This run uses the IHP SG13G2 PDK with a modified .lib file. The gates' delay, capacitance and power values were changed, so the results differ from those of the original IHP SG13G2. The other PDK files (.lef, .gds, wire RC) are unchanged.

[src/rtl/rtc_time_core_if.sv]
// rtc_time_core_if: key-pulse inputs and display/strobe outputs of the time core.
// With RTC_ALARM_EN defined the bundle also carries Alarm_hm and Alarm_hit.
interface rtc_time_core_if;
    logic        Set_en, Field_next, Inc, Dec, Mode12;
    logic [23:0] Time_bcd;
    logic        Pm, Blink, Sec_pulse, Day_pulse;
    logic [1:0]  Field_sel;
`ifdef RTC_ALARM_EN
    logic [15:0] Alarm_hm;
    logic        Alarm_hit;
    modport master(output Set_en, Field_next, Inc, Dec, Mode12, Alarm_hm,
                   input Time_bcd, Pm, Field_sel, Blink, Sec_pulse, Day_pulse, Alarm_hit);
    modport slave(input Set_en, Field_next, Inc, Dec, Mode12, Alarm_hm,
                  output Time_bcd, Pm, Field_sel, Blink, Sec_pulse, Day_pulse, Alarm_hit);
`else
    modport master(output Set_en, Field_next, Inc, Dec, Mode12,
                   input Time_bcd, Pm, Field_sel, Blink, Sec_pulse, Day_pulse);
    modport slave(input Set_en, Field_next, Inc, Dec, Mode12,
                  output Time_bcd, Pm, Field_sel, Blink, Sec_pulse, Day_pulse);
`endif
endinterface

[src/rtl/rtc_time_core.sv]
// rtc_time_core: 24h time-of-day counter with field-edit set mode and 12h display mapping.
// Optional RTC_ALARM_EN adds an hh:mm:00 alarm compare on counted seconds.
module rtc_time_core #(
    parameter int CLK_FREQ   = 50_000_000,
    parameter int PRESCALE_W = 30
) (
    input  logic           Clk,
    input  logic           Reset_n,
    rtc_time_core_if.slave bus
);
    localparam logic [PRESCALE_W-1:0] LAST      = PRESCALE_W'(CLK_FREQ - 1);
    localparam logic [PRESCALE_W-1:0] HALF_LAST = PRESCALE_W'(CLK_FREQ / 2 - 1);

    typedef enum logic [1:0] {SEC = 2'd0, MIN = 2'd1, HOUR = 2'd2} field_t;

    field_t                field, field_nx;
    logic [PRESCALE_W-1:0] presc, half_cnt;
    logic [5:0]            sec, min, sec_n, min_n;
    logic [4:0]            hour, hour_n, hour_disp;
    logic                  set_q, tick, edit, up, sec_wrap, min_wrap;

    function automatic logic [7:0] to_bcd(input logic [5:0] v);
        return {4'(v / 6'd10), 4'(v % 6'd10)};
    endfunction

    // Field-local wrap; carries between fields are handled by the callers.
    function automatic logic [5:0] wrap(input logic [5:0] v, input logic [5:0] top, input logic inc);
        return inc ? (v == top ? 6'd0 : v + 6'd1) : (v == 6'd0 ? top : v - 6'd1);
    endfunction

    assign tick          = !bus.Set_en && presc == LAST;
    assign edit          = bus.Set_en && (bus.Inc ^ bus.Dec);
    assign up            = tick || bus.Inc;
    assign sec_wrap      = sec == 6'd59;
    assign min_wrap      = min == 6'd59;
    assign bus.Field_sel = field;

    always_comb begin
        sec_n     = (tick || (edit && field == SEC)) ? wrap(sec, 6'd59, up) : sec;
        min_n     = ((tick && sec_wrap) || (edit && field == MIN)) ? wrap(min, 6'd59, up) : min;
        hour_n    = ((tick && sec_wrap && min_wrap) || (edit && field == HOUR)) ?
                    5'(wrap({1'b0, hour}, 6'd23, up)) : hour;
        hour_disp = !bus.Mode12 ? hour : hour == 5'd0 ? 5'd12 : hour > 5'd12 ? hour - 5'd12 : hour;
        field_nx  = !bus.Set_en ? SEC : !bus.Field_next ? field :
                    field == HOUR ? SEC : field_t'(field + 2'd1);
    end

    always_ff @(posedge Clk or negedge Reset_n) begin
        if (!Reset_n) field <= SEC;
        else          field <= field_nx;
    end

    always_ff @(posedge Clk or negedge Reset_n) begin
        if (!Reset_n) begin
            presc         <= '0;
            half_cnt      <= '0;
            sec           <= '0;
            min           <= '0;
            hour          <= '0;
            set_q         <= 1'b0;
            bus.Time_bcd  <= '0;
            bus.Pm        <= 1'b0;
            bus.Blink     <= 1'b0;
            bus.Sec_pulse <= 1'b0;
            bus.Day_pulse <= 1'b0;
`ifdef RTC_ALARM_EN
            bus.Alarm_hit <= 1'b0;
`endif
        end else begin
            presc         <= (bus.Set_en || tick) ? '0 : presc + 1'b1;
            set_q         <= bus.Set_en;
            // Blink phase restarts high on every set-mode entry.
            half_cnt      <= (!bus.Set_en || !set_q || half_cnt == HALF_LAST) ? '0 : half_cnt + 1'b1;
            bus.Blink     <= !bus.Set_en ? 1'b0 : !set_q ? 1'b1 :
                             half_cnt == HALF_LAST ? !bus.Blink : bus.Blink;
            sec           <= sec_n;
            min           <= min_n;
            hour          <= hour_n;
            bus.Time_bcd  <= {to_bcd({1'b0, hour_disp}), to_bcd(min), to_bcd(sec)};
            bus.Pm        <= bus.Mode12 && hour >= 5'd12;
            bus.Sec_pulse <= tick;
            bus.Day_pulse <= tick && sec_wrap && min_wrap && hour == 5'd23;
`ifdef RTC_ALARM_EN
            bus.Alarm_hit <= tick && sec_n == 6'd0 &&
                             {to_bcd({1'b0, hour_n}), to_bcd(min_n)} == bus.Alarm_hm;
`endif
        end
    end
endmodule

[src/flat_wrapper.sv]
// flat-port wrapper written by rule: the top's interface ports become plain ports
module rtc_time_core_flat 
#(
    parameter int CLK_FREQ   = 50_000_000,
    parameter int PRESCALE_W = 30
)
  (Clk, Reset_n, bus_Set_en, bus_Field_next, bus_Inc, bus_Dec, bus_Mode12, bus_Time_bcd, bus_Pm, bus_Field_sel, bus_Blink, bus_Sec_pulse, bus_Day_pulse);
  rtc_time_core_if bus_i ();
  input  logic Clk;
  input  logic Reset_n;
  input wire logic [$bits(bus_i.Set_en)-1:0] bus_Set_en;
  input wire logic [$bits(bus_i.Field_next)-1:0] bus_Field_next;
  input wire logic [$bits(bus_i.Inc)-1:0] bus_Inc;
  input wire logic [$bits(bus_i.Dec)-1:0] bus_Dec;
  input wire logic [$bits(bus_i.Mode12)-1:0] bus_Mode12;
  output wire logic [$bits(bus_i.Time_bcd)-1:0] bus_Time_bcd;
  output wire logic [$bits(bus_i.Pm)-1:0] bus_Pm;
  output wire logic [$bits(bus_i.Field_sel)-1:0] bus_Field_sel;
  output wire logic [$bits(bus_i.Blink)-1:0] bus_Blink;
  output wire logic [$bits(bus_i.Sec_pulse)-1:0] bus_Sec_pulse;
  output wire logic [$bits(bus_i.Day_pulse)-1:0] bus_Day_pulse;
  assign bus_i.Set_en = bus_Set_en;
  assign bus_i.Field_next = bus_Field_next;
  assign bus_i.Inc = bus_Inc;
  assign bus_i.Dec = bus_Dec;
  assign bus_i.Mode12 = bus_Mode12;
  assign bus_Time_bcd = bus_i.Time_bcd;
  assign bus_Pm = bus_i.Pm;
  assign bus_Field_sel = bus_i.Field_sel;
  assign bus_Blink = bus_i.Blink;
  assign bus_Sec_pulse = bus_i.Sec_pulse;
  assign bus_Day_pulse = bus_i.Day_pulse;
  rtc_time_core #(.CLK_FREQ(CLK_FREQ), .PRESCALE_W(PRESCALE_W)) u_core (.Clk(Clk), .Reset_n(Reset_n), .bus(bus_i));
endmodule
[config.mk]
export PLATFORM = ihp-sg13g2
export DESIGN_NAME = rtc_time_core_flat
export DESIGN_NICKNAME = d
export VERILOG_FILES = /design/src/rtl/rtc_time_core_if.sv /design/src/rtl/rtc_time_core.sv /design/src/flat_wrapper.sv
export SDC_FILE = /design/constraint.sdc
export NUM_CORES = 1
export LEC_CHECK = 0
export ABC_AREA = 1
export BUFFER_PORTS_ARGS = -buffer_cell sg13g2_buf_4
export CORE_ASPECT_RATIO = 0.6
export CORE_MARGIN = 25
export CORE_UTILIZATION = 35
export CTS_CLUSTER_DIAMETER = 120
export DETAILED_ROUTE_END_ITERATION = 6
export LIB_FILES = /design/modified/sg13g2_stdcell_typ_1p20V_25C.lib
export PLACE_DENSITY = 0.6
export SYNTH_ARGS = -nofsm -noshare
export SYNTH_HDL_FRONTEND = slang
export SYNTH_SLANG_ARGS = --single-unit
[constraint.sdc]
create_clock -name Clk -period 3.1 [get_ports Clk]
set_input_delay 0.155 -clock Clk [delete_from_list [all_inputs] [get_ports Clk]]
set_output_delay 0.155 -clock Clk [all_outputs]
set_load 0.03 [all_outputs]
[ihp-sg13g2_excerpts/config.mk]
# Excerpt of ihp-sg13g2/config.mk
# A value set with ?= is a default, which the design's own settings replace.
export DONT_USE_CELLS += \
sg13g2_lgcp_1 \
sg13g2_sighold \
sg13g2_slgcp_1 \
sg13g2_dfrbp_2
export MIN_ROUTING_LAYER    ?= Metal2
export MAX_ROUTING_LAYER    ?= Metal5
[ihp-sg13g2_excerpts/tech.lef]
# Excerpt of ihp-sg13g2/lef/sg13g2_tech.lef
LAYER Metal1
  TYPE ROUTING ;
  DIRECTION HORIZONTAL ;
  PITCH 0.42 ;
  WIDTH 0.16 ;
END Metal1
LAYER Metal2
  TYPE ROUTING ;
  DIRECTION VERTICAL ;
  PITCH 0.48 ;
  WIDTH 0.20 ;
END Metal2
LAYER Metal3
  TYPE ROUTING ;
  DIRECTION HORIZONTAL ;
  PITCH 0.42 ;
  WIDTH 0.20 ;
END Metal3
LAYER Metal4
  TYPE ROUTING ;
  DIRECTION VERTICAL ;
  PITCH 0.48 ;
  WIDTH 0.20 ;
END Metal4
LAYER Metal5
  TYPE ROUTING ;
  DIRECTION HORIZONTAL ;
  PITCH 0.42 ;
  WIDTH 0.20 ;
END Metal5
# Excerpt of ihp-sg13g2/lef/sg13g2_stdcell.lef
SITE CoreSite
  CLASS CORE ;
  SIZE 0.48 BY 3.78 ;
END CoreSite
[ihp-sg13g2_excerpts/setRC.tcl]
# Excerpt of ihp-sg13g2/setRC.tcl
# kohm/um and pF/um, for estimates until the routed wires are extracted.
set_layer_rc -layer Metal2 -resistance 2.53519E-03 -capacitance 1.69121E-04
set_layer_rc -layer Metal3 -resistance 1.54329E-03 -capacitance 1.82832E-04
set_layer_rc -layer Metal4 -resistance 6.31424E-04 -capacitance 1.66454E-04
set_layer_rc -layer Metal5 -resistance 6.84051E-04 -capacitance 8.57431E-05
set_wire_rc -signal -resistance 2.07259E-03 -capacitance 1.73072E-04
set_wire_rc -clock -resistance 2.48603E-03 -capacitance 1.44812E-04
[ihp-sg13g2_excerpts/modified/cells.lib]
/* modified .lib: these are not the original PDK's values */
/* An excerpt, not the whole library; the values are the modified ones that the flow read. Cells:
   for some kinds of gate, the type with the most instances after synthesis (run 1). Some cells of
   the worst setup path after synthesis (run 1) are included. Some of that path's arcs have their
   delay table, with only the index points near the path's slews and loads. Further tables are
   examples, with their first few index points only. Other cells, attributes and tables are omitted.
   */
/* /design/modified/sg13g2_stdcell_typ_1p20V_25C.lib (modified) */
library (sg13g2_stdcell_typ_1p20V_25C) {
  delay_model : table_lookup;
  capacitive_load_unit (1,pf);
  leakage_power_unit : "1pW";
  time_unit : "1ns";
  voltage_unit : "1V";
  nom_voltage : 1.2;
  power_lut_template (POWER_7x7ds1) {
    variable_1 : input_transition_time;
    variable_2 : total_output_net_capacitance;
  }
  lu_table_template (TIMING_DELAY_7x7ds1) {
    variable_1 : input_net_transition;
    variable_2 : total_output_net_capacitance;
  }
  power_lut_template (passive_POWER_7x1ds1) {
    variable_1 : input_transition_time;
  }
  cell (sg13g2_a21oi_1) {
    area : 9.072;
    cell_leakage_power : 51.5147;
    pin (Y) {
      direction : "output";
      function : "!((A1*A2)+B1)";
      timing () {
        related_pin : "A1";
        timing_sense : negative_unate;
        timing_type : combinational;
        cell_rise (TIMING_DELAY_7x7ds1) {
          index_1 ("0.0186, 0.0966");
          index_2 ("0.001, 0.0234");
          values ( \
            "0.0942895, 0.359193", \
            "0.146022, 0.424436" \
          );
        }
      }
    }
    pin (A1) {
      direction : "input";
      capacitance : 0.00277281;
    }
    pin (A2) {
      direction : "input";
      capacitance : 0.00280553;
    }
    pin (B1) {
      direction : "input";
      capacitance : 0.00264803;
    }
  }
  cell (sg13g2_and2_1) {
    area : 9.072;
    cell_leakage_power : 77.0616;
    pin (X) {
      direction : "output";
      function : "(A*B)";
      timing () {
        related_pin : "A";
        timing_sense : positive_unate;
        timing_type : combinational;
        cell_rise (TIMING_DELAY_7x7ds1) {
          index_1 ("0.0186, 0.0966");
          index_2 ("0.001, 0.0234");
          values ( \
            "0.0689494, 0.140485", \
            "0.102427, 0.174975" \
          );
        }
      }
    }
    pin (A) {
      direction : "input";
      capacitance : 0.00269511;
    }
    pin (B) {
      direction : "input";
      capacitance : 0.00268829;
    }
  }
  cell (sg13g2_and3_1) {
    area : 12.7008;
    pin (X) {
      direction : "output";
      function : "(A*B*C)";
      timing () {
        related_pin : "A";
        timing_sense : positive_unate;
        timing_type : combinational;
        cell_rise (TIMING_DELAY_7x7ds1) {
          index_1 ("0.0186, 0.0966, 0.174");
          index_2 ("0.001, 0.0234");
          values ( \
            "0.0934964, 0.172128", \
            "0.126568, 0.205731", \
            "0.150643, 0.231402" \
          );
        }
      }
    }
    pin (A) {
      direction : "input";
      capacitance : 0.00268786;
    }
    pin (B) {
      direction : "input";
      capacitance : 0.00266527;
    }
    pin (C) {
      direction : "input";
      capacitance : 0.00267383;
    }
  }
  cell (sg13g2_buf_1) {
    area : 7.2576;
    cell_leakage_power : 80.5314;
    pin (X) {
      direction : "output";
      function : "A";
    }
    pin (A) {
      direction : "input";
      capacitance : 0.00235393;
    }
  }
  cell (sg13g2_buf_8) {
    area : 23.5872;
    pin (X) {
      direction : "output";
      function : "A";
      timing () {
        related_pin : "A";
        timing_sense : positive_unate;
        timing_type : combinational;
        cell_rise (TIMING_DELAY_7x7ds1) {
          index_1 ("0.0186, 0.0966");
          index_2 ("0.001, 0.1872");
          values ( \
            "0.0865991, 0.199502", \
            "0.145202, 0.259927" \
          );
        }
      }
    }
    pin (A) {
      direction : "input";
      capacitance : 0.00890841;
    }
  }
  cell (sg13g2_dfrbpq_1) {
    area : 48.9888;
    cell_leakage_power : 204.206;
    pin (Q) {
      direction : "output";
      function : "IQ";
      timing () {
        related_pin : "CLK";
        timing_sense : non_unate;
        timing_type : rising_edge;
        cell_rise (TIMING_DELAY_7x7ds1) {
          index_1 ("0.0186, 0.0966");
          index_2 ("0.001, 0.0234, 0.039");
          values ( \
            "0.181322, 0.257005, 0.307252", \
            "0.224904, 0.301254, 0.351635" \
          );
        }
      }
    }
    pin (CLK) {
      direction : "input";
      capacitance : 0.00293586;
      internal_power () {
        rise_power (passive_POWER_7x1ds1) {
          index_1 ("0.0186, 0.0966, 0.174");
          values ( \
            "0.0181168, 0.0174832, 0.0175265" \
          );
        }
      }
    }
    pin (D) {
      direction : "input";
      capacitance : 0.0015048;
    }
    pin (RESET_B) {
      direction : "input";
      capacitance : 0.00539186;
    }
    ff (IQ,IQN) {
      clear : "RESET_B'";
      clocked_on : "CLK";
      next_state : "D";
    }
  }
  cell (sg13g2_inv_1) {
    area : 5.4432;
    cell_leakage_power : 39.692;
    pin (Y) {
      direction : "output";
      function : "!(A)";
      timing () {
        related_pin : "A";
        timing_sense : negative_unate;
        timing_type : combinational;
        cell_rise (TIMING_DELAY_7x7ds1) {
          index_1 ("0.0186, 0.0966, 0.174");
          index_2 ("0.001, 0.0234, 0.039");
          values ( \
            "0.0236494, 0.0976314, 0.147358", \
            "0.0458084, 0.146486, 0.198193", \
            "0.0568782, 0.185185, 0.242923" \
          );
        }
      }
    }
    pin (A) {
      direction : "input";
      capacitance : 0.00286745;
    }
  }
  cell (sg13g2_mux2_1) {
    area : 18.144;
    cell_leakage_power : 162.584;
    pin (X) {
      direction : "output";
      function : "(!S*A0)+(S*A1)";
      timing () {
        related_pin : "A0";
        timing_sense : positive_unate;
        timing_type : combinational;
        cell_rise (TIMING_DELAY_7x7ds1) {
          index_1 ("0.0186, 0.0966, 0.174");
          index_2 ("0.001, 0.0234, 0.039");
          values ( \
            "0.0816506, 0.154637, 0.200513", \
            "0.118354, 0.191684, 0.23766", \
            "0.14333, 0.217583, 0.263707" \
          );
        }
      }
    }
    pin (A0) {
      direction : "input";
      capacitance : 0.00275274;
    }
    pin (A1) {
      direction : "input";
      capacitance : 0.00285576;
    }
    pin (S) {
      direction : "input";
      capacitance : 0.00499981;
    }
  }
  cell (sg13g2_nand2_1) {
    area : 7.2576;
    cell_leakage_power : 38.1854;
    pin (Y) {
      direction : "output";
      function : "!(A*B)";
    }
    pin (A) {
      direction : "input";
      capacitance : 0.00294365;
    }
    pin (B) {
      direction : "input";
      capacitance : 0.00303768;
    }
  }
  cell (sg13g2_nand2_2) {
    area : 10.8864;
    pin (Y) {
      direction : "output";
      function : "!(A*B)";
      timing () {
        related_pin : "A";
        timing_sense : negative_unate;
        timing_type : combinational;
        cell_fall (TIMING_DELAY_7x7ds1) {
          index_1 ("0.0186, 0.0966, 0.174, 0.3294");
          index_2 ("0.001, 0.0468, 0.078");
          values ( \
            "0.0502438, 0.232561, 0.352923", \
            "0.0880822, 0.307492, 0.429316", \
            "0.109432, 0.372576, 0.501873", \
            "0.138167, 0.474975, 0.626124" \
          );
        }
      }
    }
    pin (A) {
      direction : "input";
      capacitance : 0.00570345;
    }
    pin (B) {
      direction : "input";
      capacitance : 0.00582739;
    }
  }
  cell (sg13g2_nor2_1) {
    area : 7.2576;
    cell_leakage_power : 38.974;
    pin (Y) {
      direction : "output";
      function : "!(A+B)";
      internal_power () {
        related_pin : "B";
        rise_power (POWER_7x7ds1) {
          index_1 ("0.0186, 0.0966, 0.174");
          index_2 ("0.001, 0.0234, 0.039");
          values ( \
            "0.00212556, 0.00252312, 0.00252551", \
            "0.00204618, 0.0022821, 0.0023159", \
            "0.00219281, 0.00226105, 0.00227917" \
          );
        }
      }
    }
    pin (A) {
      direction : "input";
      capacitance : 0.00319271;
    }
    pin (B) {
      direction : "input";
      capacitance : 0.00306501;
    }
  }
  cell (sg13g2_nor2b_2) {
    area : 12.7008;
    pin (Y) {
      direction : "output";
      function : "!(A+!B_N)";
      timing () {
        related_pin : "A";
        timing_sense : negative_unate;
        timing_type : combinational;
        cell_rise (TIMING_DELAY_7x7ds1) {
          index_1 ("0.0186, 0.0966, 0.174");
          index_2 ("0.001, 0.0468");
          values ( \
            "0.0596005, 0.323821", \
            "0.0995323, 0.392351", \
            "0.119704, 0.457495" \
          );
        }
      }
    }
    pin (A) {
      direction : "input";
      capacitance : 0.00595523;
    }
    pin (B_N) {
      direction : "input";
      capacitance : 0.00281449;
    }
  }
  cell (sg13g2_o21ai_1) {
    area : 9.072;
    cell_leakage_power : 88.648;
    pin (Y) {
      direction : "output";
      function : "!((A1+A2)*B1)";
      timing () {
        related_pin : "A2";
        timing_sense : negative_unate;
        timing_type : combinational;
        cell_rise (TIMING_DELAY_7x7ds1) {
          index_1 ("0.0186, 0.0966");
          index_2 ("0.001, 0.0234");
          values ( \
            "0.086556, 0.320219", \
            "0.130088, 0.372948" \
          );
        }
      }
      internal_power () {
        related_pin : "B1";
        rise_power (POWER_7x7ds1) {
          index_1 ("0.0186, 0.0966, 0.174");
          index_2 ("0.001, 0.0234");
          values ( \
            "0.00274456, 0.00357685", \
            "0.00249601, 0.00319434", \
            "0.00273631, 0.00295991" \
          );
        }
      }
    }
    pin (A1) {
      direction : "input";
      capacitance : 0.0023938;
    }
    pin (A2) {
      direction : "input";
      capacitance : 0.00237183;
    }
    pin (B1) {
      direction : "input";
      capacitance : 0.00227884;
    }
  }
  cell (sg13g2_or2_1) {
    area : 9.072;
    cell_leakage_power : 56.2985;
    pin (X) {
      direction : "output";
      function : "(A+B)";
      timing () {
        related_pin : "A";
        timing_sense : positive_unate;
        timing_type : combinational;
        cell_rise (TIMING_DELAY_7x7ds1) {
          index_1 ("0.0186, 0.0966, 0.174");
          index_2 ("0.001, 0.0234");
          values ( \
            "0.0975144, 0.21165", \
            "0.161808, 0.276848", \
            "0.20327, 0.319815" \
          );
        }
      }
    }
    pin (A) {
      direction : "input";
      capacitance : 0.00207375;
    }
    pin (B) {
      direction : "input";
      capacitance : 0.00192958;
    }
  }
  cell (sg13g2_tielo) {
    area : 7.2576;
    cell_leakage_power : 38.7582;
    pin (L_LO) {
      direction : "output";
      function : "0";
    }
  }
  cell (sg13g2_xnor2_1) {
    area : 14.5152;
    cell_leakage_power : 132.442;
    pin (Y) {
      direction : "output";
      function : "!(A^B)";
      timing () {
        related_pin : "A";
        timing_sense : non_unate;
        timing_type : combinational;
        cell_rise (TIMING_DELAY_7x7ds1) {
          index_1 ("0.0186, 0.0966, 0.174");
          index_2 ("0.001, 0.0234");
          values ( \
            "0.0854019, 0.292672", \
            "0.128642, 0.343175", \
            "0.155504, 0.386796" \
          );
        }
      }
    }
    pin (A) {
      direction : "input";
      capacitance : 0.00404769;
    }
    pin (B) {
      direction : "input";
      capacitance : 0.00366358;
    }
  }
}
(results with the modified .lib)
* Word-level counts from Yosys, hierarchy flattened
Index checks and enable logic that the tools add are counted.
Cells by class: eq/ne operators 9, order comparisons 2, add/subtract/negate cells 10, multiply operators 0, multiplexer cells 20, reductions and logical operators 23, bitwise gates (word level) 1, shift-type cells 0, div/mod/pow operators 6
Operator list (number):
- $add A30 B1 Y30 const B | 2
- $mux W30 | 2
- $mux W6 | 6
- $eq A30 B25 Y1 const B | 1
- $eq A30 B26 Y1 const B | 1
- $mux W5 | 6
- $add A6 B1 Y6 const B | 2
- $div A6 B4 Y6 const B | 2
- $eq A6 B6 Y1 const B | 2
- $logic_not A6 Y1 | 2
- $mod A6 B4 Y6 const B | 2
- $sub A6 B1 Y6 const B | 2
- $logic_and A1 B1 Y1 | 9
- $logic_or A1 B1 Y1 | 7
- $div A5 B4 Y6 const B | 1
- $mod A5 B4 Y6 const B | 1
- $mux W2 | 3
- $add A5 B1 Y5 const B | 1
- $eq A5 B5 Y1 const B | 1
- $ge A5 B4 Y1 const B | 1
- $gt A5 B4 Y1 const B | 1
- $logic_not A5 Y1 | 1
- $sub A5 B1 Y5 const B | 1
- $sub A5 B4 Y5 const B | 1
- 9 further kinds | 13
Word-level totals: output and inout port bits 30, memory bits (writable) 0, register bits after elaboration 108, memory bits (read-only) 0, bits of input ports 7, latch bits 0, memories 0

* Depth between registers and ports, before layout
Gate-level depths: netlist (run 1).
depth in word-level cells 5, gate-level depth with buffers 18, mapped depth without buffers 16

* Worst setup path before layout (run 1)
OpenSTA, ideal clock, no wires.
path type flip-flop to flip-flop, from register u_core.presc[0], to register u_core.presc[29], period minus slack after synthesis 2812 ps, stages on the path, launching flop included 19, arrival time 2674 ps, data required time 2962 ps, setup time 138 ps, slack 288 ps, cells stage by stage dfrbpq_1 > nand2_2 > nor2b_2 > nand2_2 > nor2b_2 > and3_1 > buf_8 > and3_1 > and3_1 > and3_1 > and2_1 > and2_1 > and3_2 > and3_1 > and3_1 > buf_8 > nand2_2 > o21ai_1 > and3_1
On the way: cells in the longest elaborated chain, start to end 4, elaborated cells between the ends (all ways) 5, classes of those cells add/sub (1); eq/ne (1); mux (1); reduce/logical (2)
Ends and longest elaborated chain:
- start: declaration | RTL line rtc_time_core.sv:17 | logic [PRESCALE_W-1:0] presc, half_cnt;
- start signal: assignment | RTL line rtc_time_core.sv:70 | presc <= (bus.Set_en || tick) ? '0 : presc + 1'b1;
- parallel branches: the longest is 3 deep, another holds $add A30 B1 Y30
- $mux W30 (*) | RTL line rtc_time_core.sv:70
Every way passes the cells marked *. A chain may end at the register's enable or synchronous reset.

* Final worst setup path (run 1)
Same ends and word-level chain as after synthesis.

* Cells and area after synthesis (run 1), for the excerpt's cell types
Cells by type:
- dfrbpq_1 | number 104, area 5094.8 µm²
- nor2_1 | number 98, area 711.2 µm²
- inv_1 | number 98, area 533.4 µm²
- o21ai_1 | number 62, area 562.5 µm²
- nand2_1 | number 55, area 399.2 µm²
- and2_1 | number 26, area 235.9 µm²
- a21oi_1 | number 23, area 208.7 µm²
- and3_1 | number 22, area 279.4 µm²
- xnor2_1 | number 11, area 159.7 µm²
- buf_1 | number 10, area 72.6 µm²
- buf_8 | number 4, area 94.3 µm²
- nand2_2 | number 3, area 32.7 µm²
- nor2b_2 | number 2, area 25.4 µm²
- mux2_1 | number 1, area 18.1 µm²
- or2_1 | number 1, area 9.1 µm²
- tielo | number 1, area 7.3 µm²
- types not in the excerpt (18) | number 110, area 1113.7 µm²
- total | number 631, area 9557.9 µm²

* Worst setup path after synthesis (run 1), arc by arc
OpenSTA, ideal clock, no wires.
Start of the path: path type flip-flop to flip-flop, launch clock arrival 0.0000 ns
Arcs:
- dfrbpq_1 | arc CLK -> Q, edge in and out rise -> rise, slew at the input 0.0000 ns, fanout 3, load 0.0121 pF, arc delay 0.2084 ns, output arrival 0.2084 ns
- nand2_2 | arc A -> Y, edge in and out rise -> fall, slew at the input 0.0694 ns, fanout 2, load 0.0086 pF, arc delay 0.1092 ns, output arrival 0.3176 ns
- nor2b_2 | arc A -> Y, edge in and out fall -> rise, slew at the input 0.0844 ns, fanout 3, load 0.0121 pF, arc delay 0.1629 ns, output arrival 0.4806 ns
- nand2_2 | arc A -> Y, edge in and out rise -> fall, slew at the input 0.1506 ns, fanout 2, load 0.0086 pF, arc delay 0.1445 ns, output arrival 0.6251 ns
- nor2b_2 | arc A -> Y, edge in and out fall -> rise, slew at the input 0.1081 ns, fanout 4, load 0.0110 pF, arc delay 0.1679 ns, output arrival 0.7930 ns
- and3_1 | arc A -> X, edge in and out rise -> rise, slew at the input 0.1500 ns, fanout 1, load 0.0091 pF, arc delay 0.1721 ns, output arrival 0.9650 ns
- buf_8 | arc A -> X, edge in and out rise -> rise, slew at the input 0.0602 ns, fanout 6, load 0.0178 pF, arc delay 0.1281 ns, output arrival 1.0932 ns
- and3_1 | arc A -> X, edge in and out rise -> rise, slew at the input 0.0378 ns, fanout 4, load 0.0119 pF, arc delay 0.1401 ns, output arrival 1.2332 ns
- and3_1 | arc A -> X, edge in and out rise -> rise, slew at the input 0.0688 ns, fanout 4, load 0.0119 pF, arc delay 0.1533 ns, output arrival 1.3866 ns
- and3_1 | arc A -> X, edge in and out rise -> rise, slew at the input 0.0692 ns, fanout 3, load 0.0084 pF, arc delay 0.1409 ns, output arrival 1.5275 ns
- and2_1 | arc A -> X, edge in and out rise -> rise, slew at the input 0.0577 ns, fanout 3, load 0.0084 pF, arc delay 0.1094 ns, output arrival 1.6369 ns
- and2_1 | arc A -> X, edge in and out rise -> rise, slew at the input 0.0501 ns, fanout 4, load 0.0111 pF, arc delay 0.1148 ns, output arrival 1.7517 ns
- and3_2 | arc A -> X, edge in and out rise -> rise, slew at the input 0.0606 ns, fanout 4, load 0.0110 pF, arc delay 0.1562 ns, output arrival 1.9079 ns
- and3_1 | arc A -> X, edge in and out rise -> rise, slew at the input 0.0517 ns, fanout 4, load 0.0110 pF, arc delay 0.1429 ns, output arrival 2.0508 ns
- and3_1 | arc A -> X, edge in and out rise -> rise, slew at the input 0.0655 ns, fanout 1, load 0.0091 pF, arc delay 0.1418 ns, output arrival 2.1926 ns
- buf_8 | arc A -> X, edge in and out rise -> rise, slew at the input 0.0580 ns, fanout 6, load 0.0201 pF, arc delay 0.1279 ns, output arrival 2.3204 ns
- nand2_2 | arc A -> Y, edge in and out rise -> fall, slew at the input 0.0394 ns, fanout 3, load 0.0078 pF, arc delay 0.0890 ns, output arrival 2.4094 ns
- o21ai_1 | arc A2 -> Y, edge in and out fall -> rise, slew at the input 0.0712 ns, fanout 1, load 0.0027 pF, arc delay 0.1339 ns, output arrival 2.5433 ns
- and3_1 | arc A -> X, edge in and out rise -> rise, slew at the input 0.1049 ns, fanout 1, load 0.0015 pF, arc delay 0.1309 ns, output arrival 2.6742 ns
At the end point: arrival time 2.6742 ns, data required time 2.9618 ns, slack 0.2875 ns

(results with the modified .lib)
==> flow_summary.json, run 1 <==
{
  "dpl.hpwl_microns": 12500,
  "antenna_found_initial": 0,
  "power.switching_w": 0.00115,
  "maxSlewViolCount": 0,
  "seqPwrFrac": 0.608,
  "placed_area_sq_um": 10100,
  "drt-total-wl_microns": 16300,
  "finalClockSkew_ps": 9.41,
  "synth_top_area_frac": 0.533,
  "synth.distinct_cells": 34,
  "syn_area_per_cell_sq_um": 15.1,
  "rsz0062_at_grt": "true",
  "synth_seq_cells": 104,
  "clk_latency_ps": 510,
  "yosysSeqAreaShare": 0.533,
  "grt_max_degree": 17,
  "netSwitchingFraction": 0.191,
  "violations": "max-fanout violations",
  "clockBufferDepth": 2,
  "finalCritPeriodShare": 0.944,
  "cts_tree": "done",
  "grt_first_pass_wirelength_microns": 26700,
  "dieArea_sq_um": 46900,
  "synth-main-ff-cell": "dfrbpq_1",
  "rr_worst_depth": 16,
  "area_growth_pct": 17.2,
  "worstSetupStartpointType": "flip-flop",
  "yosysTopAreaCell": "dfrbpq_1",
  "ant_nets": 0,
  "synth_most_common_cell": "dfrbpq_1",
  "synth.area.top_cells": "dfrbpq_1 53%, nor2_1 7.4%, o21ai_1 5.9%, inv_1 5.6%, nor3_1 4.3%",
  "start_util": 0.360,
  "synthTopCellsByCount": "104 x dfrbpq_1, 98 x inv_1, 98 x nor2_1, 62 x o21ai_1, 55 x nand2_1",
  "clk_pin_slew_ps": 50,
  "remaining_drc_errors": 0,
  "worst_pin_slew_ps": 534,
  "synth_cells": 631,
  "ioPinCount": 37,
  "worstPathRequired_ps": 3470,
  "cts_buffers": 17,
  "grt.total_usage": 0.0477,
  "power.density_nw_per_um2": 535,
  "diodes": 0,
  "nWellTaps": 0,
  "p_comb_frac": 0.184,
  "yosys_warnings": 1,
  "finalInstanceArea_sq_um": 11200,
  "gp_congestion": 0.472,
  "dr.pass1.iters": 4,
  "port_buffers": 32,
  "die_h_microns": 178,
  "drv_fanout": 1,
  "critPathMaxFanout": 6,
  "first_global_vias": 4440,
  "vdd_drop_max_v": 0.00807,
  "hold_depth": 4,
  "grt_overflow_total": 0,
  "die_w_microns": 263,
  "cts_sinks": 104,
  "cp-end-kind": "flip-flop",
  "avgRoutedWirePerCell_microns": 22.2,
  "maxSlewHeadroom": 0.787,
  "finalSetupViolCount": 0,
  "fmax_ghz": 0.342,
  "core-area_sq_um": 26500,
  "finalHoldViolCount": 0,
  "drive_gt1_frac": 0.120,
  "dp_cells": 689,
  "clock-root-buffer": "buf_8",
  "vias_per_cell": 5.93,
  "vias": 4355,
  "max_cap_viol_count": 0,
  "p_int_w": 0.00485,
  "worstSetupPathType": "reg2reg",
  "period_minus_slack_ps": 2930,
  "htreeDepth": 4,
  "dr.first_iter.drc_count": 246,
  "hold_path.class": "in2reg",
  "crit_arrival_ps": 3300,
  "finalNetCount": 735,
  "clockPowerShare": 0.208,
  "status": "finished, violations left",
  "final_cell_count_no_fill": 734,
  "p_leak_nw": 663,
  "synthesis.area_sq_um": 9560,
  "row_count": 33
}
-- cell families after synthesis --
logic type,synth area share
muxes,0.00190
DFF,0.533
and+or+nand+nor,0.270
xor gates and xnor gates,0.0197
AOI/OAI and AO/OA,0.0977
buffers and inverters,0.0771
other,0.000759
-- critical path, stage by stage, from the launching register on --
cell	delay (ps)
dfrbpq_2	240
nand2_2	120
nor2b_2	180
nand2_2	170
nor2b_2	200
and3_2	240
and3_2	160
and3_2	160
and3_1	150
and2_1	120
and2_2	130
and3_2	160
and3_2	150
and3_2	180
nand2_2	140
o21ai_1	170
and3_1	150
-- metrics by stage --
| stage | utilization | worst slack [ps] | total power, W | hold WS, ps | TNS [ps] |
|---|---|---|---|---|---|
| global placement | 0.383 | 179 | 0.00474 | 264 | 0 |
| CTS | 0.414 | 36.5 | 0.00601 | 44.6 | 0 |
| floorplan | - | 288 | 0.00442 | 192 | 0 |
| global route | 0.422 | -112 | 0.00622 | 65.5 | -202 |
| finish | 0.422 | 174 | 0.00600 | 72.9 | 0 |
| detailed placement | 0.383 | 28.6 | 0.00477 | 267 | 0 |
-- state kept, by name, indices dropped and copies added (netlist names) --
| name | count |
|---|---|
| u_core.bus.Blink | 1 |
| u_core.bus.Day_pulse | 1 |
| u_core.bus.Field_sel | 2 |
| u_core.bus.Pm | 1 |
| u_core.bus.Sec_pulse | 1 |
| u_core.bus.Time_bcd | 20 |
| u_core.half_cnt | 30 |
| u_core.hour | 5 |
| u_core.min | 6 |
| u_core.presc | 30 |
| u_core.sec | 6 |
| u_core.set_q | 1 |
-- routing by layer --
metal	wire length [microns]	vias to the layer above	track usage
Metal2	8560	1946	0.115
Metal5	0	-	0
Metal3	7410	84	0.0797
Metal4	317	0	0
Metal1	-	2325	-
-- repair_timing --
action | 4_1_cts | 5_1_grt
pin swaps | 0 | 13
endpoints found under the setup margin | 1 | 44
setup buffers | 0 | 17
hold buffers | 3 | 0
endpoints found under the hold margin | 3 | 0
resized for setup | 1 | 23
-- cell type report --
class,count,area (sq um)
Fill cell,1638,15300
Sequential cell,104,5100
Multi-Input combinational cell,410,3790
Timing Repair Buffer,91,942
Clock buffer,17,749
Inverter,100,552
Clock inverter,8,43.5
Tie cell,4,29.0
-- cell usage in the layout (no fill, tap or decap), types with 6 or more instances in the layout --
master,synthesis,layout
nand2b_1,9,9
nand2_1,55,51
and2_1,26,25
inv_1,98,106
nor3_1,45,42
nand3_1,7,7
a21oi_1,23,21
nor2_2,2,6
buf_1,10,52
buf_4,0,32
o21ai_1,62,62
nand4_1,13,13
nor2_1,98,94
and3_2,1,7
nand2_2,3,7
xnor2_1,11,11
buf_16,0,16
a22oi_1,9,9
and3_1,22,16
dfrbpq_1,104,103
nor4_1,7,7
-- power by group through the flow --
stage / sequential [W] / combinational [W] / clock, W
floorplan: 0.00377 / 0.000647 / 0
global placement: 0.00368 / 0.00105 / 0
detailed placement: 0.00369 / 0.00108 / 0
CTS: 0.00364 / 0.00109 / 0.00127
global route: 0.00366 / 0.00124 / 0.00132
finish: 0.00365 / 0.00111 / 0.00124
-- path summary, 6_finish.rpt --
check,slack [ps],start,end
max reg2reg,170,u_core.presc[0],u_core.presc[29]
max in group asynchronous,1650,Reset_n,u_core.presc[14]
min in group asynchronous,550,Reset_n,u_core.half_cnt[18]
max,170,u_core.presc[0],u_core.presc[29]
min reg2reg,290,u_core.sec[0],u_core.bus.Time_bcd[0]
min,70,bus_Set_en,u_core.presc[5]
(Power assumes the default switching activity.)
==> run 2: changes to the inputs <==
--- a/config.mk
+++ b/config.mk
@@ -9,11 +9,11 @@
 export BUFFER_PORTS_ARGS = -buffer_cell sg13g2_buf_4
 export CORE_ASPECT_RATIO = 0.6
 export CORE_MARGIN = 25
-export CORE_UTILIZATION = 35
+export CORE_UTILIZATION = 40
 export CTS_CLUSTER_DIAMETER = 120
 export DETAILED_ROUTE_END_ITERATION = 6
 export LIB_FILES = /design/modified/sg13g2_stdcell_typ_1p20V_25C.lib
-export PLACE_DENSITY = 0.6
+export PLACE_DENSITY = 0.66
 export SYNTH_ARGS = -nofsm -noshare
 export SYNTH_HDL_FRONTEND = slang
 export SYNTH_SLANG_ARGS = --single-unit
(results with the modified .lib)
==> run 2 against run 1 <==
Effect of this change: the flow still finishes with violations (max-fanout violations); register-to-register slack worse by 60 ps; largest power group unchanged; clock skew shrank 4.3 ps; sequential cell count unchanged; largest cell class unchanged; first-iteration DRC count grew 12%; die area down 9.6%.
==> flow_summary.json, run 2 (synthesis results as in run 1) <==
{
  "ant_nets": 0,
  "drv_fanout": 1,
  "p_leak_nw": 535,
  "rsz0062_at_grt": "true",
  "seqPwrFrac": 0.609,
  "grt.total_usage": 0.0519,
  "worstSetupPathType": "reg2reg",
  "power.density_nw_per_um2": 538,
  "power.switching_w": 0.00114,
  "diodes": 0,
  "area_growth_pct": 16.3,
  "maxSlewViolCount": 0,
  "path_cells": "nor2_2 -> inv_1 -> nor2_1 -> inv_1 -> nor2_1 -> inv_1 -> nand2_1 -> and2_1 -> a21o_1 -> nor3_1 -> a21oi_2 -> nand2_1 -> nand2b_1 -> nand2b_1 -> nand2_1 -> xor2_1",
  "finalHoldViolCount": 0,
  "worstPathRequired_ps": 3440,
  "cts_buffers": 17,
  "core-area_sq_um": 23300,
  "vias_per_cell": 6.03,
  "r2r_setup_slack_ps": 120,
  "rr_worst_depth": 16,
  "cp-end-kind": "flip-flop",
  "slowest_stage": "a21o_1",
  "gp_congestion": 0.465,
  "clock-root-buffer": "buf_8",
  "worstSetupStartpointType": "flip-flop",
  "htreeDepth": 4,
  "clockPowerShare": 0.207,
  "grt_overflow_total": 0,
  "grt_max_degree": 17,
  "hold_path.class": "in2reg",
  "cts_sinks": 104,
  "grt_first_pass_wirelength_microns": 26100,
  "cts_tree": "done",
  "finalInstanceArea_sq_um": 11100,
  "antenna_found_initial": 0,
  "start_util": 0.410,
  "crit_path_end": "u_core.bus.Time_bcd[18]",
  "row_count": 31,
  "drive_gt1_frac": 0.124,
  "dr.first_iter.drc_count": 276,
  "final_common_cell": "inv_1",
  "finalNetCount": 726,
  "final_cell_mix": "106 x inv_1, 102 x dfrbpq_1, 95 x nor2_1, 62 x o21ai_1, 53 x nand2_1",
  "p_int_w": 0.00484,
  "dp_cells": 685,
  "vdd_drop_max_v": 0.00876,
  "largestRegisters": "u_core.half_cnt (30), u_core.presc (30), u_core.bus.Time_bcd (20)",
  "worst_pin_slew_ps": 398,
  "max_cap_viol_count": 0,
  "placed_area_sq_um": 10100,
  "die_w_microns": 250,
  "crit_path_max_incr_delay_ps": 280,
  "period_minus_slack_ps": 2980,
  "die_h_microns": 170,
  "remaining_drc_errors": 0,
  "crit_arrival_ps": 3320,
  "rr_endpoint": "u_core.bus.Time_bcd[18]",
  "finalCritPeriodShare": 0.962,
  "ioPinCount": 37,
  "critPathMaxFanout": 4,
  "violations": "max-fanout violations",
  "crit_path_start": "u_core.hour[0]",
  "port_buffers": 32,
  "fmax_ghz": 0.335,
  "netSwitchingFraction": 0.190,
  "drt-total-wl_microns": 16100,
  "vias": 4372,
  "clk_pin_slew_ps": 50,
  "dieArea_sq_um": 42400,
  "maxSlewHeadroom": 0.841,
  "dpl.hpwl_microns": 12300,
  "clk_latency_ps": 500,
  "r2r-start": "u_core.hour[0]",
  "status": "finished, violations left",
  "p_comb_frac": 0.184,
  "first_global_vias": 4390,
  "avgRoutedWirePerCell_microns": 22.2,
  "nWellTaps": 0,
  "clockBufferDepth": 2,
  "final_cell_count_no_fill": 725,
  "finalClockSkew_ps": 5.15,
  "finalSetupViolCount": 0,
  "dr.pass1.iters": 4
}
==> run 2: how the worst min path moves through the flow <==
stage | from | end | slack, ps | depth (start not counted)
2_1_floorplan | bus_Set_en | u_core.set_q | 190 | 0
3_3_place_gp | u_core.hour[0] | u_core.bus.Time_bcd[16] | 270 | 0
3_5_place_dp | u_core.hour[0] | u_core.bus.Time_bcd[16] | 270 | 0
4_1_cts | bus_Set_en | u_core.set_q | 60 | 2
5_1_grt | bus_Set_en | u_core.set_q | 80 | 2
6_report | bus_Set_en | u_core.set_q | 90 | 2
==> run 2: worst max-delay path: cells and delay by family (launching register included) <==
family          cells  cell delay (ps)
flops               1              250
simple gates       10             1620
buf+inv             3              250
xor+xnor            1              190
compound gates      2              510
==> run 2: power by group through the flow <==
stage	Clock (W)	Sequential, W	Combinational, W
2_1_floorplan	0	0.00377	0.000647
4_1_cts	0.00126	0.00364	0.00109
3_3_place_gp	0	0.00369	0.00105
3_5_place_dp	0	0.00369	0.00108
6_report	0.00124	0.00364	0.00110
5_1_grt	0.00131	0.00366	0.00124
==> run 2: layer usage <==
| metal | up-vias | GRT usage | wire [microns] |
|---|---|---|---|
| Metal5 | - | 0 | 0 |
| Metal4 | 0 | 0.000207 | 437 |
| Metal3 | 100 | 0.0868 | 7220 |
| Metal2 | 1966 | 0.125 | 8460 |
| Metal1 | 2306 | - | - |
==> run 2: cell type report <==
cell class              instances  area [sq um]
clock buffers                  17           749
clock inverters                 8          43.5
fillers                      1356         12200
inverters                     100           552
multi-input cells             410          3770
flip-flops and latches        104          5100
tie cells                       4          29.0
repair buffers                 82           880
==> run 2: timing repair <==
item | CTS | global route
gates resized for setup | 0 | 20
endpoints found under the setup margin | 0 | 49
hold endpoints to repair | 5 | 0
hold buffers | 3 | 0
setup buffers | 0 | 12
==> run 2: per-stage QoR <==
stage	total power (W)	hold WS, ps	setup WS, ps	TNS, ps	utilization
3_5_place_dp	0.00477	269	51.3	0	0.435
4_1_cts	0.00600	60.0	20.1	0	0.471
2_1_floorplan	0.00442	192	288	0	-
3_3_place_gp	0.00474	270	227	0	0.435
5_1_grt	0.00621	82.3	-140	-178	0.478
6_report	0.00598	85.4	119	0	0.478
==> run 3: changes to the inputs <==
--- a/config.mk
+++ b/config.mk
@@ -14,6 +14,7 @@
 export DETAILED_ROUTE_END_ITERATION = 6
 export LIB_FILES = /design/modified/sg13g2_stdcell_typ_1p20V_25C.lib
 export PLACE_DENSITY = 0.66
+export SETUP_SLACK_MARGIN = 0.5
 export SYNTH_ARGS = -nofsm -noshare
 export SYNTH_HDL_FRONTEND = slang
 export SYNTH_SLANG_ARGS = --single-unit
(results with the modified .lib)
==> run 3 against run 2 <==
Effect of this change: the flow finishes with violations (max-fanout violations, negative setup slack); via count up 14%; sequential share of layout area down 5.8 points; count of clock-buffer cells in the layout up 7; die area unchanged; clock power up 3%; global-route usage up 0.47 points; register-to-register slack worse by 190 ps; routed wire length up 19%; non-clock buffer count up 132; first-iteration DRC count up 17%; fmax down 5.9%; clock skew up 1.7 ps; highest routed layer unchanged.
==> flow_summary.json, run 3 (synthesis results as in run 1) <==
{
  "p_int_w": 0.00503,
  "power_w": 0.00629,
  "finalHoldViolCount": 0,
  "status": "finished, violations left",
  "vdd_drop_max_v": 0.00576,
  "critPathTopFamily": "buffers and inverters",
  "drive_gt1_frac": 0.214,
  "vias_per_cell": 5.78,
  "remaining_drc_errors": 0,
  "diodes": 0,
  "netSwitchingFraction": 0.201,
  "row_count": 31,
  "seqPwrFrac": 0.582,
  "vias": 4997,
  "drt-total-wl_microns": 19100,
  "die_h_microns": 170,
  "worstSetupStartpointType": "flip-flop",
  "finalSetupViolCount": 2,
  "dr.pass1.iters": 4,
  "finalInstanceArea_sq_um": 12800,
  "max_cap_viol_count": 0,
  "avgRoutedWirePerCell_microns": 22.1,
  "r2r_setup_slack_ps": -70,
  "worstSetupPathType": "reg2reg",
  "hold_path.class": "in2reg",
  "first_global_vias": 4689,
  "finalCritPeriodShare": 1.02,
  "clockBufferDepth": 2,
  "crit_arrival_ps": 3510,
  "htreeDepth": 4,
  "critPathBufInv": 18,
  "cts_buffers": 17,
  "setup_ws_ps": -69.6,
  "cts_sinks": 104,
  "violations": "max-fanout violations, negative setup slack",
  "placed_area_sq_um": 10200,
  "power.density_nw_per_um2": 493,
  "dieArea_sq_um": 42400,
  "critPathMaxFanout": 2,
  "gp_congestion": 0.456,
  "n_fill_cell": 1245,
  "p_comb_frac": 0.215,
  "power.switching_w": 0.00127,
  "maxSlewViolCount": 0,
  "setup_tns_ps": -107,
  "die_w_microns": 250,
  "grt.total_usage": 0.0566,
  "ioPinCount": 37,
  "core-area_sq_um": 23300,
  "grt_max_degree": 17,
  "worst_pin_slew_ps": 445,
  "port_buffers": 32,
  "ant_nets": 0,
  "nWellTaps": 0,
  "grt_overflow_total": 0,
  "maxSlewHeadroom": 0.823,
  "dpl.hpwl_microns": 12200,
  "crit_path_max_incr_delay_ps": 240,
  "rsz0062_at_grt": "true",
  "period_minus_slack_ps": 3170,
  "cpMostUsedCell": "buf_1",
  "antenna_found_initial": 0,
  "finalNetCount": 858,
  "dp_cells": 687,
  "clockPowerShare": 0.203,
  "grt_first_pass_wirelength_microns": 28500,
  "drv_fanout": 1,
  "cts_tree": "done",
  "dr.first_iter.drc_count": 324,
  "cp-end-kind": "flip-flop",
  "clk_latency_ps": 500,
  "final_common_cell": "buf_1",
  "finalClockSkew_ps": 6.88,
  "path_cells": "nand2_2 -> nor2b_2 -> buf_1 -> buf_1 -> buf_1 -> buf_1 -> buf_1 -> buf_1 -> buf_1 -> buf_1 -> buf_1 -> buf_1 -> buf_1 -> buf_1 -> buf_1 -> buf_1 -> buf_1 -> buf_1 -> buf_1 -> buf_2 -> nor2_2 -> nor3_2",
  "slowest_stage": "dfrbpq_2",
  "largestRegisters": "u_core.half_cnt (30), u_core.presc (30), u_core.bus.Time_bcd (20)",
  "worstPathRequired_ps": 3440,
  "p_leak_nw": 483,
  "fmax_ghz": 0.315,
  "clk_pin_slew_ps": 50,
  "final_cell_mix": "165 x buf_1, 92 x inv_1, 90 x dfrbpq_1, 79 x nor2_1, 62 x o21ai_1",
  "start_util": 0.410,
  "final_cell_count_no_fill": 864,
  "area_growth_pct": 33.7,
  "clock-root-buffer": "buf_8"
}
run 3: changes by cell type in the layout (fill, tap and decap cells not counted), sizes merged:
cell | previous run | this run
buf | 96 | 235
run 3: final timing paths:
check                                start                      end  cells past startpoint
max                        u_core.presc[1]          u_core.presc[3]                     22
min                             bus_Set_en             u_core.set_q                      2
max reg2reg                u_core.presc[1]          u_core.presc[3]                     22
min reg2reg                 u_core.hour[0]  u_core.bus.Time_bcd[16]                      0
max in group asynchronous          Reset_n         u_core.presc[26]                      4
min in group asynchronous          Reset_n     u_core.bus.Day_pulse                      2
run 3: stage by stage:
stage	utilization	setup WS, ps	hold slack (ps)
6_report	0.549	-69.6	78.7
5_1_grt	0.549	-290	88.7
4_1_cts	0.507	317	47.4
3_5_place_dp	0.437	108	270
3_3_place_gp	0.437	217	267
2_1_floorplan	-	299	192
run 3: power by group through the flow:
| stage | Clock, W | Sequential (W) | Combinational, W |
|---|---|---|---|
| after floorplan | 0 | 0.00377 | 0.000648 |
| after global placement | 0 | 0.00369 | 0.00106 |
| after detailed placement | 0 | 0.00369 | 0.00108 |
| after CTS | 0.00129 | 0.00365 | 0.00118 |
| after global routing | 0.00135 | 0.00368 | 0.00150 |
| final | 0.00128 | 0.00366 | 0.00135 |
run 3: routing by layer:
layer / wire length (microns) / up-vias / track usage
Metal4: 980 / 0 / 0.000621
Metal2: 10400 / 2245 / 0.145
Metal1: - / 2580 / -
Metal5: 0 / - / 0
Metal3: 7740 / 172 / 0.0875
run 3: cell type report:
type / instances / area (sq um) / share of cell area
clock inverter: 8 / 43.5 / 0.00341
clock buffer: 24 / 800 / 0.0626
timing repair buffer: 214 / 2130 / 0.167
inverter: 100 / 599 / 0.0469
sequential: 104 / 5120 / 0.401
tie: 4 / 29.0 / 0.00227
multi-input combinational: 410 / 4050 / 0.317
run 3: what timing repair did:
item,4_1_cts,5_1_grt
hold buffers,3,0
setup buffers,80,62
pin swaps,25,57
endpoints found under the hold margin,3,0
gates resized for setup,45,92
gates cloned,0,0
endpoints found under the setup margin,43,84
